### src/rtl/instr_mem_pkg.sv
// Shared types and constants for the loadable instruction memory.
package instr_mem_pkg;

    typedef enum logic [0:0] {
        StInit,
        StReady
    } state_e;

    localparam int unsigned DefaultDataW = 32;
    localparam logic [DefaultDataW-1:0] DefaultNopWord = '0;

endpackage

### src/rtl/instr_mem_array.sv
// Word storage: one synchronous write port, one combinational read port.
module instr_mem_array #(
    parameter int unsigned DATA_W = 32,
    parameter int unsigned ADDR_W = 5,
    parameter int unsigned DEPTH  = 32
) (
    input  logic              clk,
    input  logic              we,
    input  logic [ADDR_W-1:0] waddr,
    input  logic [DATA_W-1:0] wdata,
    input  logic [ADDR_W-1:0] raddr,
    output logic [DATA_W-1:0] rdata
);

    logic [DATA_W-1:0] mem_q [DEPTH];

    // Callers keep waddr/raddr below DEPTH; no reset, contents are cleared by the INIT sweep.
    always_ff @(posedge clk) begin
        if (we) begin
            mem_q[waddr] <= wdata;
        end
    end

    assign rdata = mem_q[raddr];

endmodule

### src/rtl/instr_mem_loadable.sv
// Instruction memory with a load port, reset-time NOP fill sweep and a registered fetch stage
// supporting stall, flush and write-first bypass. addr_err is registered alongside instr.
module instr_mem_loadable
    import instr_mem_pkg::*;
#(
    parameter int unsigned       DATA_W   = DefaultDataW,
    parameter int unsigned       ADDR_W   = 5,
    parameter int unsigned       DEPTH    = 32,
    parameter logic [DATA_W-1:0] NOP_WORD = DATA_W'(DefaultNopWord)
) (
    input  logic              clk,
    input  logic              reset,
    input  logic              ld_valid,
    input  logic [ADDR_W-1:0] ld_addr,
    input  logic [DATA_W-1:0] ld_data,
    output logic              ld_ready,
    input  logic              rd_en,
    input  logic [ADDR_W-1:0] rd_addr,
    input  logic              stall,
    input  logic              flush,
    output logic [DATA_W-1:0] instr,
    output logic              instr_valid,
    output logic              addr_err,
    output logic              busy
);

    localparam logic [ADDR_W:0]   DepthExt = (ADDR_W + 1)'(DEPTH);
    localparam logic [ADDR_W-1:0] LastAddr = ADDR_W'(DEPTH - 1);

    state_e            state_q, state_d;
    logic [ADDR_W-1:0] init_cnt_q, init_cnt_d;
    logic [DATA_W-1:0] instr_q, instr_d;
    logic              instr_valid_q, instr_valid_d;
    logic              addr_err_q, addr_err_d;

    logic              ready;
    logic              ld_accept;
    logic              ld_oor;
    logic              rd_oor;
    logic              fetch_go;
    logic              bypass;
    logic              mem_we;
    logic [ADDR_W-1:0] mem_waddr;
    logic [DATA_W-1:0] mem_wdata;
    logic [DATA_W-1:0] mem_rdata;

    assign ready     = (state_q == StReady);
    assign ld_oor    = {1'b0, ld_addr} >= DepthExt;
    assign rd_oor    = {1'b0, rd_addr} >= DepthExt;
    assign ld_accept = ld_valid & ready;
    assign fetch_go  = ready & rd_en & ~stall & ~flush;
    assign bypass    = ld_accept & ~ld_oor & (ld_addr == rd_addr);

    // Write port: INIT sweep owns the array; otherwise in-range accepted loads.
    always_comb begin
        mem_we    = 1'b0;
        mem_waddr = ld_addr;
        mem_wdata = ld_data;
        if (!reset) begin
            if (state_q == StInit) begin
                mem_we    = 1'b1;
                mem_waddr = init_cnt_q;
                mem_wdata = NOP_WORD;
            end else if (ld_accept && !ld_oor) begin
                mem_we = 1'b1;
            end
        end
    end

    always_comb begin
        state_d    = state_q;
        init_cnt_d = init_cnt_q;
        unique case (state_q)
            StInit: begin
                if (init_cnt_q == LastAddr) begin
                    state_d = StReady;
                end else begin
                    init_cnt_d = init_cnt_q + ADDR_W'(1);
                end
            end
            StReady: state_d = StReady;
            default: state_d = StInit;
        endcase
    end

    // Fetch stage: flush beats stall beats rd_en.
    always_comb begin
        instr_d       = instr_q;
        instr_valid_d = 1'b0;
        addr_err_d    = (fetch_go & rd_oor) | (ld_accept & ld_oor);
        if (flush) begin
            instr_d = NOP_WORD;
        end else if (stall) begin
            instr_valid_d = instr_valid_q;
        end else if (fetch_go) begin
            instr_valid_d = 1'b1;
            if (rd_oor) begin
                instr_d = NOP_WORD;
            end else if (bypass) begin
                instr_d = ld_data;
            end else begin
                instr_d = mem_rdata;
            end
        end
    end

    always_ff @(posedge clk) begin
        if (reset) begin
            state_q       <= StInit;
            init_cnt_q    <= '0;
            instr_q       <= NOP_WORD;
            instr_valid_q <= 1'b0;
            addr_err_q    <= 1'b0;
        end else begin
            state_q       <= state_d;
            init_cnt_q    <= init_cnt_d;
            instr_q       <= instr_d;
            instr_valid_q <= instr_valid_d;
            addr_err_q    <= addr_err_d;
        end
    end

    instr_mem_array #(
        .DATA_W(DATA_W),
        .ADDR_W(ADDR_W),
        .DEPTH (DEPTH)
    ) u_array (
        .clk  (clk),
        .we   (mem_we),
        .waddr(mem_waddr),
        .wdata(mem_wdata),
        .raddr(rd_addr),
        .rdata(mem_rdata)
    );

    assign ld_ready    = ready;
    assign busy        = (state_q == StInit);
    assign instr       = instr_q;
    assign instr_valid = instr_valid_q;
    assign addr_err    = addr_err_q;

endmodule

### config.mk
export PLATFORM = ihp-sg13g2
export DESIGN_NAME = instr_mem_loadable
export DESIGN_NICKNAME = d
export VERILOG_FILES = /design/src/rtl/instr_mem_pkg.sv /design/src/rtl/instr_mem_array.sv /design/src/rtl/instr_mem_loadable.sv
export SDC_FILE = /design/constraint.sdc
export NUM_CORES = 1
export LEC_CHECK = 0
export ABC_AREA = 1
export BUFFER_PORTS_ARGS = -buffer_cell sg13g2_buf_2
export CAP_MARGIN = 20
export CORE_MARGIN = 20
export CORE_UTILIZATION = 24
export CTS_BUF_LIST = sg13g2_buf_16
export DETAILED_ROUTE_END_ITERATION = 10
export PLACE_DENSITY_LB_ADDON = 0.05
export RECOVER_POWER = 100
export SKIP_CTS_REPAIR_TIMING = 1
export SYNTH_ARGS = -nofsm -noshare
export SYNTH_HDL_FRONTEND = slang
export SYNTH_SLANG_ARGS = --single-unit
### constraint.sdc
create_clock -name clk -period 1.37 [get_ports clk]
set_input_delay 0.0685 -clock clk [delete_from_list [all_inputs] [get_ports clk]]
set_output_delay 0.0685 -clock clk [all_outputs]
set_load 0.02 [all_outputs]
### ihp-sg13g2_excerpts/config.mk
# Some lines of ihp-sg13g2/config.mk
# The design's config.mk overrides what is set with ?=.
export DONT_USE_CELLS += \
sg13g2_lgcp_1 \
sg13g2_sighold \
sg13g2_slgcp_1 \
sg13g2_dfrbp_2
export MIN_ROUTING_LAYER    ?= Metal2
export MAX_ROUTING_LAYER    ?= Metal5
### ihp-sg13g2_excerpts/tech.lef
# Some lines of ihp-sg13g2/lef/sg13g2_tech.lef
LAYER Metal2
  TYPE ROUTING ;
  DIRECTION VERTICAL ;
  PITCH 0.48 ;
  WIDTH 0.20 ;
END Metal2
LAYER Metal3
  TYPE ROUTING ;
  DIRECTION HORIZONTAL ;
  PITCH 0.42 ;
  WIDTH 0.20 ;
END Metal3
LAYER Metal4
  TYPE ROUTING ;
  DIRECTION VERTICAL ;
  PITCH 0.48 ;
  WIDTH 0.20 ;
END Metal4
LAYER Metal5
  TYPE ROUTING ;
  DIRECTION HORIZONTAL ;
  PITCH 0.42 ;
  WIDTH 0.20 ;
END Metal5
# Some lines of ihp-sg13g2/lef/sg13g2_stdcell.lef
SITE CoreSite
  CLASS CORE ;
  SIZE 0.48 BY 3.78 ;
END CoreSite
### ihp-sg13g2_excerpts/setRC.tcl
# Some lines of ihp-sg13g2/setRC.tcl
# Resistance in kohm and capacitance in pF, per um of wire. Final timing uses extracted values instead.
set_layer_rc -layer Metal2 -resistance 2.53519E-03 -capacitance 1.69121E-04
set_layer_rc -layer Metal3 -resistance 1.54329E-03 -capacitance 1.82832E-04
set_layer_rc -layer Metal4 -resistance 6.31424E-04 -capacitance 1.66454E-04
set_layer_rc -layer Metal5 -resistance 6.84051E-04 -capacitance 8.57431E-05
set_wire_rc -signal -resistance 2.07259E-03 -capacitance 1.73072E-04
set_wire_rc -clock -resistance 2.48603E-03 -capacitance 1.44812E-04
### ihp-sg13g2_excerpts/cells.lib
/* An excerpt, not the whole library; the values are those that the flow read. It holds, for a
   selection of cell families, the type with the most total area after synthesis of the first run.
   It also covers part of the worst setup path after synthesis of the first run. Delay tables are
   given for some arcs of that path. Where several tables fit an arc's edges, the slowest sets its
   delay; tables that set no delay on this path are left out. Other cells, attributes and tables are
   omitted. */
/* ihp-sg13g2/lib/sg13g2_stdcell_typ_1p20V_25C.lib */
library (sg13g2_stdcell_typ_1p20V_25C) {
  delay_model : table_lookup;
  capacitive_load_unit (1,pf);
  leakage_power_unit : "1pW";
  time_unit : "1ns";
  voltage_unit : "1V";
  nom_temperature : 25;
  nom_voltage : 1.2;
  operating_conditions (sg13g2_stdcell_typ_1p20V_25C) {
    process : 1;
    temperature : 25;
    voltage : 1.2;
  }
  lu_table_template (TIMING_DELAY_7x7ds1) {
    variable_1 : input_net_transition;
    variable_2 : total_output_net_capacitance;
  }
  cell (sg13g2_buf_16) {
    area : 45.36;
    pin (X) {
      direction : "output";
      function : "A";
      timing () {
        related_pin : "A";
        timing_sense : positive_unate;
        timing_type : combinational;
        cell_fall (TIMING_DELAY_7x7ds1) {
          index_1 ("0.0186, 0.0966, 0.174, 0.3294, 0.6408, 1.263, 2.5074");
          index_2 ("0.001, 0.3744, 0.624, 1.0368, 1.728, 2.88, 4.8");
          values ( \
            "0.0631229, 0.12956, 0.165312, 0.223308, 0.320019, 0.480939, 0.749005", \
            "0.100157, 0.167888, 0.203552, 0.261638, 0.358405, 0.519348, 0.78702", \
            "0.124746, 0.194519, 0.230303, 0.288416, 0.385101, 0.546034, 0.813954", \
            "0.160312, 0.234926, 0.270804, 0.328902, 0.425571, 0.586231, 0.854067", \
            "0.208986, 0.292811, 0.329244, 0.386726, 0.482565, 0.643289, 0.910704", \
            "0.26891, 0.367907, 0.406347, 0.464199, 0.560185, 0.719694, 0.985989", \
            "0.346639, 0.465055, 0.50836, 0.569306, 0.66554, 0.826143, 1.0922" \
          );
        }
      }
    }
    pin (A) {
      direction : "input";
      capacitance : 0.0170499;
    }
  }
  cell (sg13g2_dfrbpq_1) {
    area : 48.9888;
    cell_leakage_power : 510.516;
    pin (Q) {
      direction : "output";
      function : "IQ";
    }
    pin (CLK) {
      direction : "input";
      capacitance : 0.00276968;
    }
    pin (D) {
      direction : "input";
      capacitance : 0.00141962;
    }
    pin (RESET_B) {
      direction : "input";
      capacitance : 0.00508666;
    }
    ff (IQ,IQN) {
      clear : "RESET_B'";
      clocked_on : "CLK";
      next_state : "D";
    }
  }
  cell (sg13g2_nand2_1) {
    area : 7.2576;
    cell_leakage_power : 81.2456;
    pin (Y) {
      direction : "output";
      function : "!(A*B)";
    }
    pin (A) {
      direction : "input";
      capacitance : 0.00288593;
    }
    pin (B) {
      direction : "input";
      capacitance : 0.00297812;
    }
  }
  cell (sg13g2_o21ai_1) {
    area : 9.072;
    cell_leakage_power : 126.64;
    pin (Y) {
      direction : "output";
      function : "!((A1+A2)*B1)";
      timing () {
        related_pin : "A2";
        timing_sense : negative_unate;
        timing_type : combinational;
        cell_rise (TIMING_DELAY_7x7ds1) {
          index_1 ("0.0186, 0.0966, 0.174, 0.3294, 0.6408, 1.263, 2.5074");
          index_2 ("0.001, 0.0234, 0.039, 0.0648, 0.108, 0.18, 0.3");
          values ( \
            "0.0584838, 0.216364, 0.323736, 0.501108, 0.797254, 1.29094, 2.11355", \
            "0.0878974, 0.251992, 0.359716, 0.537206, 0.834034, 1.32767, 2.1505", \
            "0.108542, 0.286795, 0.394957, 0.572486, 0.869307, 1.3633, 2.186", \
            "0.138326, 0.351492, 0.466028, 0.646014, 0.942668, 1.43697, 2.25916", \
            "0.182284, 0.454787, 0.590403, 0.787454, 1.09313, 1.58775, 2.4096", \
            "0.246029, 0.602823, 0.773941, 1.01491, 1.36082, 1.8818, 2.7062", \
            "0.341258, 0.812032, 1.03885, 1.34698, 1.78162, 2.39048, 3.28783" \
          );
        }
      }
    }
    pin (A1) {
      direction : "input";
      capacitance : 0.00337155;
    }
    pin (A2) {
      direction : "input";
      capacitance : 0.0033406;
    }
    pin (B1) {
      direction : "input";
      capacitance : 0.00320963;
    }
  }
  cell (sg13g2_xnor2_1) {
    area : 14.5152;
    pin (Y) {
      direction : "output";
      function : "!(A^B)";
      timing () {
        related_pin : "B";
        timing_sense : positive_unate;
        timing_type : combinational;
        when : "A";
        cell_rise (TIMING_DELAY_7x7ds1) {
          index_1 ("0.0186, 0.0966, 0.174, 0.3294, 0.6408, 1.263, 2.5074");
          index_2 ("0.001, 0.0234, 0.039, 0.0648, 0.108, 0.18, 0.3");
          values ( \
            "0.0680719, 0.134896, 0.177704, 0.248856, 0.36832, 0.567506, 0.899342", \
            "0.100331, 0.168662, 0.211868, 0.283028, 0.402285, 0.601294, 0.933372", \
            "0.121679, 0.190904, 0.234317, 0.305513, 0.424818, 0.623668, 0.955764", \
            "0.151833, 0.223555, 0.266759, 0.337825, 0.457747, 0.656362, 0.988317", \
            "0.193827, 0.272249, 0.315637, 0.386263, 0.505466, 0.704191, 1.03646", \
            "0.248798, 0.339586, 0.384086, 0.45566, 0.573466, 0.77121, 1.1025", \
            "0.320612, 0.432492, 0.480335, 0.552726, 0.672576, 0.87284, 1.20327" \
          );
        }
      }
    }
    pin (A) {
      direction : "input";
      capacitance : 0.00562179;
    }
    pin (B) {
      direction : "input";
      capacitance : 0.00508831;
    }
  }
}
## The excerpt's cells in the synthesized netlist of the first run

Cells by type:

| library cell | count | area (um2) |
|---|---|---|
| dfrbpq_1 | 1063 | 52075.1 |
| o21ai_1 | 1349 | 12238.1 |
| nand2_1 | 1425 | 10342.1 |
| buf_16 | 100 | 4536.0 |
| xnor2_1 | 3 | 43.5 |
| other types (24) | 2202 | 21375.3 |
| total | 6142 | 100610.2 |

## Cell delays on the worst setup path before layout of the first run

No wires, ideal clock.

- Kind: flip-flop to flip-flop
- Clock arrival at the launching flip-flop: 0.0000 ns

Arc by arc:

| library cell | timing arc | edges | input slew (ns) | fanout | output load (pF) | cell delay (ns) | arrival at the output (ns) |
|---|---|---|---|---|---|---|---|
| dfrbpq_1 | CLK->Q | rise->rise | 0.0000 | 2 | 0.0287 | 0.2272 | 0.2272 |
| buf_8 | A->X | rise->rise | 0.1244 | 4 | 0.0142 | 0.1078 | 0.3350 |
| nor2_2 | B->Y | rise->fall | 0.0258 | 1 | 0.0084 | 0.0314 | 0.3664 |
| buf_8 | A->X | fall->fall | 0.0242 | 6 | 0.0316 | 0.0765 | 0.4428 |
| buf_16 | A->X | fall->fall | 0.0275 | 10 | 0.0328 | 0.0730 | 0.5159 |
| o21ai_1 | A2->Y | fall->rise | 0.0224 | 1 | 0.0039 | 0.0801 | 0.5960 |
| buf_4 | A->X | rise->rise | 0.0752 | 4 | 0.0199 | 0.1168 | 0.7128 |
| xnor2_1 | B->Y | rise->rise | 0.0392 | 1 | 0.0029 | 0.0824 | 0.7952 |
| nand2_1 | A->Y | rise->fall | 0.0585 | 1 | 0.0055 | 0.0624 | 0.8576 |
| nor2_2 | B->Y | fall->rise | 0.0500 | 1 | 0.0057 | 0.0547 | 0.9123 |
| nand2_2 | A->Y | rise->fall | 0.0471 | 1 | 0.0084 | 0.0529 | 0.9652 |
| buf_8 | A->X | fall->fall | 0.0423 | 3 | 0.0336 | 0.0859 | 1.0511 |
| buf_16 | A->X | fall->fall | 0.0288 | 10 | 0.0895 | 0.0838 | 1.1349 |
| buf_16 | A->X | fall->fall | 0.0328 | 10 | 0.0546 | 0.0794 | 1.2143 |
| nor2_2 | B->Y | fall->rise | 0.0266 | 1 | 0.0058 | 0.0479 | 1.2622 |
| nor2_2 | B->Y | rise->fall | 0.0462 | 1 | 0.0060 | 0.0343 | 1.2965 |
| a21oi_2 | A2->Y | fall->rise | 0.0298 | 1 | 0.0014 | 0.0562 | 1.3527 |

- Data arrival time: 1.3527 ns
- Data required time: 1.2478 ns
- Slack: -0.1049 ns

==> flow_summary_export.csv, run 1 <==
group,metric,value,unit
logic_synthesis,synth_area,101000,µm²
floorplanning,die_w,687,µm
final_layout,fill_cells,27600,
sta,drv_slew,0,
sta,whs,0.238,ns
floorplanning,dieArea,473000,µm²
power_and_ir_drop,peakVddDrop,32600,µV
logic_synthesis,yosysWarningCount,1,
logic_synthesis,synth_area_leaders,"dfrbpq_1 52%, o21ai_1 12%, nand2_1 10%",
power_and_ir_drop,leakage,18700,nW
global_route,grt_pass1_vias,47100,
global_route,grt_pass1_wl,408000,µm
logic_synthesis,synth_seq_cells,1063,
worst_setup_path,crit_start,"ld_ready",
sta,max_freq,606,MHz
sta,rsz0062_at_grt,"true",
detailed_routing,drtPass1Iterations,5,
floorplanning,fp.dieH,687,µm
worst_setup_path,crit_fanout,8,
logic_synthesis,synth_top_area_share,51.8,%
min_path,min_path_type,"input pin to flop",
worst_setup_path,crit_arrival,1.97,ns
global_route,grt_max_degree,17,
final_layout,fin_nets,8219,
clock_network,cts_sinks,1063,
run_status,status,"finished, violations left",
sta,layout_min_cycle_time,1.65,ns
detailed_routing,drtIter0Drc,1649,
logic_synthesis,yosysSeqAreaShare,51.8,%
min_path,min_from,"reset",
logic_synthesis,synth_top_area_cell,"dfrbpq_1",
floorplanning,taps,0,
detailed_routing,detail-route-antenna-nets,0,
sta,final-setup-viol-count,1056,
worst_setup_path,path_common_cell,"buf_8",
detailed_routing,via_count,45500,
power_and_ir_drop,p_per_area,708,nW/µm²
worst_setup_path,slowest_delay,0.18,ns
sta,fin_skew,0.0172,ns
sta,hold_viol_final,0,
global_route,antenna_found_initial,7,
worst_setup_path,cp_cell_sequence,"nor2_2 > buf_8 > nand2_2 > o21ai_1 > buf_2 > buf_8 > buf_16 > nand2_2 > nor2_2 > nand2_2 > buf_8 > buf_8 > buf_8 > o21ai_1",
logic_synthesis,ys.flop_type,"dfrbpq_1",
worst_setup_path,path_class,"flop to flop",
sta,period_share,120,%
floorplanning,start_util,24.2,%
clock_network,numCtsBuffers,182,
worst_setup_path,r2r-start,"ld_ready",
place,placed_area,117000,µm²
sta,fin_setup_tns,-187.96,ns
floorplanning,coreArea,416000,µm²
final_layout,final_common_cell,"nand2_1",
global_route,grt_remaining_overflow,0,
place,gp_congestion,0.453,
clock_network,cts-root-buf,"buf_16",
run,drv_cap,0,
logic_synthesis,avgSynthCellArea,16.4,µm²
final_layout,design_area,129000,µm²
run_status,violations,"max-fanout violations, negative setup slack",
sta,drv_fanout,1,
clock_network,insertion_delay,0.46,ns
sta,relSlewSlack,85.5,%
sta,fin_ws,-0.280,ns
clock_network,path_clk_slew,0.03,ns
final_layout,final_cell_mix,"1,414 x nand2_1, 1,349 x o21ai_1, 1,063 x tiehi, 1,062 x dfrbpq_1, 531 x nand3_1",
logic_synthesis,yosysUniqueCellTypes,29,
worst_setup_path,cp_slowest_cell,"dfrbpq_2",
global_route,grt_usage,7.85,%
worst_setup_path,crit_required,1.69,ns
floorplanning,io_pins,84,
place,io_buffers,82,
clock_network,cts_tree,"done",
floorplanning,rows,170,
worst_setup_path,crit_path_start_kind,"flop",
place,dp_hpwl,227000,µm
final_layout,final_core_util,31.0,%
final_layout,drive_gt1_share,15.3,%
final_layout,syn2layout_area_growth,28.1,%
clock_network,htree_levels,5,
sta,tightest_slew,0.363,ns
detailed_routing,route.detailed.drc,0,
worst_setup_path,cp-end-kind,"flop",
logic_synthesis,syn_inst,6142,
clock_network,cts_buffer_depth,4,
detailed_routing,drt-total-wl,295000,µm
detailed_routing,wl_per_cell,36.1,µm
detailed_routing,routed_via_density,5.57,
[cells by family (layout without fill, tap and decap cells)]
kind of cell	after synthesis	in the layout	share of synthesized area, %
and+or+nand+nor	2429	2429	19.3
other	2	1066	0.0144
DFF	1063	1063	51.8
buffers and inverters	930	1901	13.3
muxes	4	4	0.0721
AOI/OAI and AO/OA	1711	1711	15.5
xor gates and xnor gates	3	3	0.0433
[flip-flops by register name (all words and copies together) (netlist names)]
signal and count:
init_cnt_q 5, ld_ready 1, instr_valid 1, instr 32
u_array.mem_q 1024
[through the flow]
stage / cells / setup slack (ns) / total power [W]
after CTS: 8077 / -0.427 / 0.0918
after floorplan: 7204 / -0.0573 / 0.0570
after detailed placement: 7889 / -0.679 / 0.0607
final: 8177 / -0.280 / 0.0912
after global routing: 8176 / -0.424 / 0.0948
after global placement: 7887 / -0.648 / 0.0606
[final cells by class]
type / instances / area (µm²) / area share (%)
clock inverters: 1 / 5.44 / 0.00422
diodes: 2 / 10.9 / 0.00844
inverters: 320 / 1770 / 1.37
multi-input cells: 4147 / 35300 / 27.4
flip-flops and latches: 1063 / 52100 / 40.4
tie cells: 1064 / 7720 / 5.99
repair buffers: 1393 / 23600 / 18.3
clock buffers: 187 / 8480 / 6.58
[path summary, 6_finish.rpt]
kind                           endpoint  slack [ns]  depth (start not counted)
setup reg to reg   u_array.mem_q[2][22]       -0.28                         14
hold / removal                 ld_ready        0.24                          4
hold reg to reg   u_array.mem_q[25][19]        0.28                          2
setup / recovery   u_array.mem_q[2][22]       -0.28                         14
[layer usage]
layer,wire (µm),GRT usage (%),vias up
Metal1,-,-,24100
Metal2,157000,18.4,21100
Metal3,134000,13.4,335
Metal4,3130,0.0731,2
Metal5,21,0,-
[where the power goes]
| group | switching, W | internal [W] |
|---|---|---|
| clock network | 0.0108 | 0.0199 |
| logic | 0.00500 | 0.00424 |
| registers | 0.00181 | 0.0495 |
[critical path: cells and delay by family, from the launching register on]
kind	cells	cell delay (ns)
buffers and inverters	7	0.71
AO/OA/AOI/OAI	2	0.12
flip-flops	1	0.18
AND/OR/NAND/NOR	5	0.51
[cells in the mapped netlist, drive strengths merged, types with 9 or more instances]
master / n
nand2: 1465
o21ai: 1349
dfrbpq: 1063
buf: 610
nand3: 531
a21oi: 345
inv: 320
nand2b: 242
nor2: 155
a21o: 14
nor3: 14
nor2b: 10
nand3b: 9
(Power assumes the default switching activity.)
==> inputs of run 2 (changes only) <==
==> constraint.sdc (replaced) <==
create_clock -name clk -period 2.1 [get_ports clk]
set_input_delay 0.105 -clock clk [delete_from_list [all_inputs] [get_ports clk]]
set_output_delay 0.105 -clock clk [all_outputs]
set_load 0.02 [all_outputs]
==> flow_summary_export.csv, run 2 (synthesized netlist as in run 1, its figures left out) <==
group,metric,value,unit
final_layout,final_core_util,27.8,%
power_and_ir_drop,leakage,19200,nW
detailed_routing,via_count,44600,
worst_setup_path,crit_required,2.42,ns
worst_setup_path,r2r-start,"ld_ready",
sta,final-setup-viol-count,0,
floorplanning,rows,170,
clock_network,cts_sinks,1063,
power_and_ir_drop,power.total,0.0587,W
clock_network,htree_levels,5,
worst_setup_path,cp-end-kind,"flop",
global_route,antenna_found_initial,8,
place,dp_hpwl,222000,µm
global_route,grt_max_degree,17,
place,place_inst,7678,
place,io_buffers,82,
floorplanning,taps,0,
clock_network,insertion_delay,0.45,ns
place,placed_area,107000,µm²
worst_setup_path,crit_start,"reset",
global_route,grt_pass1_vias,45600,
worst_setup_path,crit_fanout,8,
final_layout,final_cell_mix,"1,444 x nand2_1, 1,349 x o21ai_1, 1,063 x dfrbpq_1, 1,063 x tiehi, 712 x buf_1",
sta,relSlewSlack,75.3,%
floorplanning,dieArea,473000,µm²
detailed_routing,drtIter0Drc,1592,
run_status,violations,"max-fanout violations",
clock_network,cts-root-buf,"buf_16",
detailed_routing,detail-route-antenna-nets,0,
power_and_ir_drop,peakVddDrop,18200,µV
worst_setup_path,crit_arrival,2.25,ns
global_route,grt_usage,7.77,%
detailed_routing,drtPass1Iterations,5,
clock_network,cts_buffer_depth,4,
sta,max_freq,518,MHz
power_and_ir_drop,p_per_area,508,nW/µm²
sta,fin_skew,0.0186,ns
floorplanning,coreArea,416000,µm²
run_status,status,"finished, violations left",
worst_setup_path,crit_path_start_kind,"input pin",
floorplanning,fp.dieH,687,µm
final_layout,largest_register_ffs,1024,
sta,period_share,92.0,%
run,drv_cap,0,
sta,drv_fanout,3,
final_layout,syn2layout_area_growth,14.7,%
global_route,grt_pass1_wl,402000,µm
detailed_routing,drt-total-wl,292000,µm
final_layout,final_cells,7896,
min_path,min_from,"ld_data[25]",
global_route,grt_remaining_overflow,0,
detailed_routing,routed_via_density,5.64,
final_layout,final_common_cell,"nand2_1",
worst_setup_path,path_class,"input pin to flop",
floorplanning,io_pins,84,
sta,rsz0062_at_grt,"false",
detailed_routing,wl_per_cell,36.9,µm
final_layout,design_area,115000,µm²
sta,tightest_slew,0.620,ns
sta,drv_slew,0,
min_path,min_path_type,"input pin to flop",
floorplanning,die_w,687,µm
detailed_routing,route.detailed.drc,0,
sta,layout_min_cycle_time,1.93,ns
final_layout,drive_gt1_share,7.90,%
final_layout,largest_register,"u_array.mem_q",
floorplanning,start_util,24.2,%
clock_network,path_clk_slew,0.02,ns
sta,hold_viol_final,0,
clock_network,numCtsBuffers,182,
final_layout,fin_nets,7938,
place,gp_congestion,0.458,
clock_network,cts_tree,"done",
[run 2: cell types whose count changed in the layout (fill, tap and decap cells not counted), sizes merged]
cell / change
dlygate4sd3: -14
buf: -267
[run 2: path summary, 6_finish.rpt]
| path | endpoint | slack [ns] | cells after the start |
|---|---|---|---|
| max | u_array.mem_q[18][31] | 0.17 | 12 |
| min | u_array.mem_q[26][25] | 0.09 | 4 |
| max reg2reg | u_array.mem_q[18][31] | 0.19 | 10 |
| min reg2reg | u_array.mem_q[13][11] | 0.28 | 2 |
[run 2: per-stage QoR]
stage | hold WS (ns) | TNS [ns] | setup slack, ns
2_1_floorplan | 0.215 | 0 | 0.625
3_3_place_gp | 0.275 | -0.409 | -0.138
3_5_place_dp | 0.279 | -0.330 | -0.102
4_1_cts | -0.338 | 0 | 0.108
5_1_grt | -0.00772 | 0 | 0.0108
6_report | 0.0917 | 0 | 0.169
[run 2: worst max-delay path, stage by stage]
cell and delay [ns]:
dlygate4sd3_1 0.36, buf_2 0.14, nor2_2 0.14, buf_1 0.14, o21ai_1 0.18, nand2b_1 0.14
nor2_1 0.07, buf_2 0.17, nand2_1 0.23, buf_1 0.25, buf_2 0.21, o21ai_1 0.11
[run 2: report_power, final]
part           total [W]  switching, W  internal (W)
Clock             0.0200       0.00701        0.0130
Combinational    0.00522       0.00313       0.00210
Sequential        0.0335       0.00119        0.0323
Total             0.0587        0.0113        0.0473
[run 2: layer usage]
layer | track usage [%] | routed length, µm | share of wire [%]
Metal2 | 18.3 | 155000 | 53
Metal3 | 13.2 | 133000 | 46
Metal4 | 0.0224 | 3250 | 1.1
Metal5 | 0 | 5 | 0.0017
[run 2: area by class of cell]
cell class                 count  area, µm²
antenna                        2       10.9
clock buffer                 187       8480
timing repair buffer        1112      10300
sequential                  1063      52100
tie                         1064       7720
clock inverter                 1       5.44
multi-input combinational   4147      35100
inverter                     320       1760
fill                       28600     300000
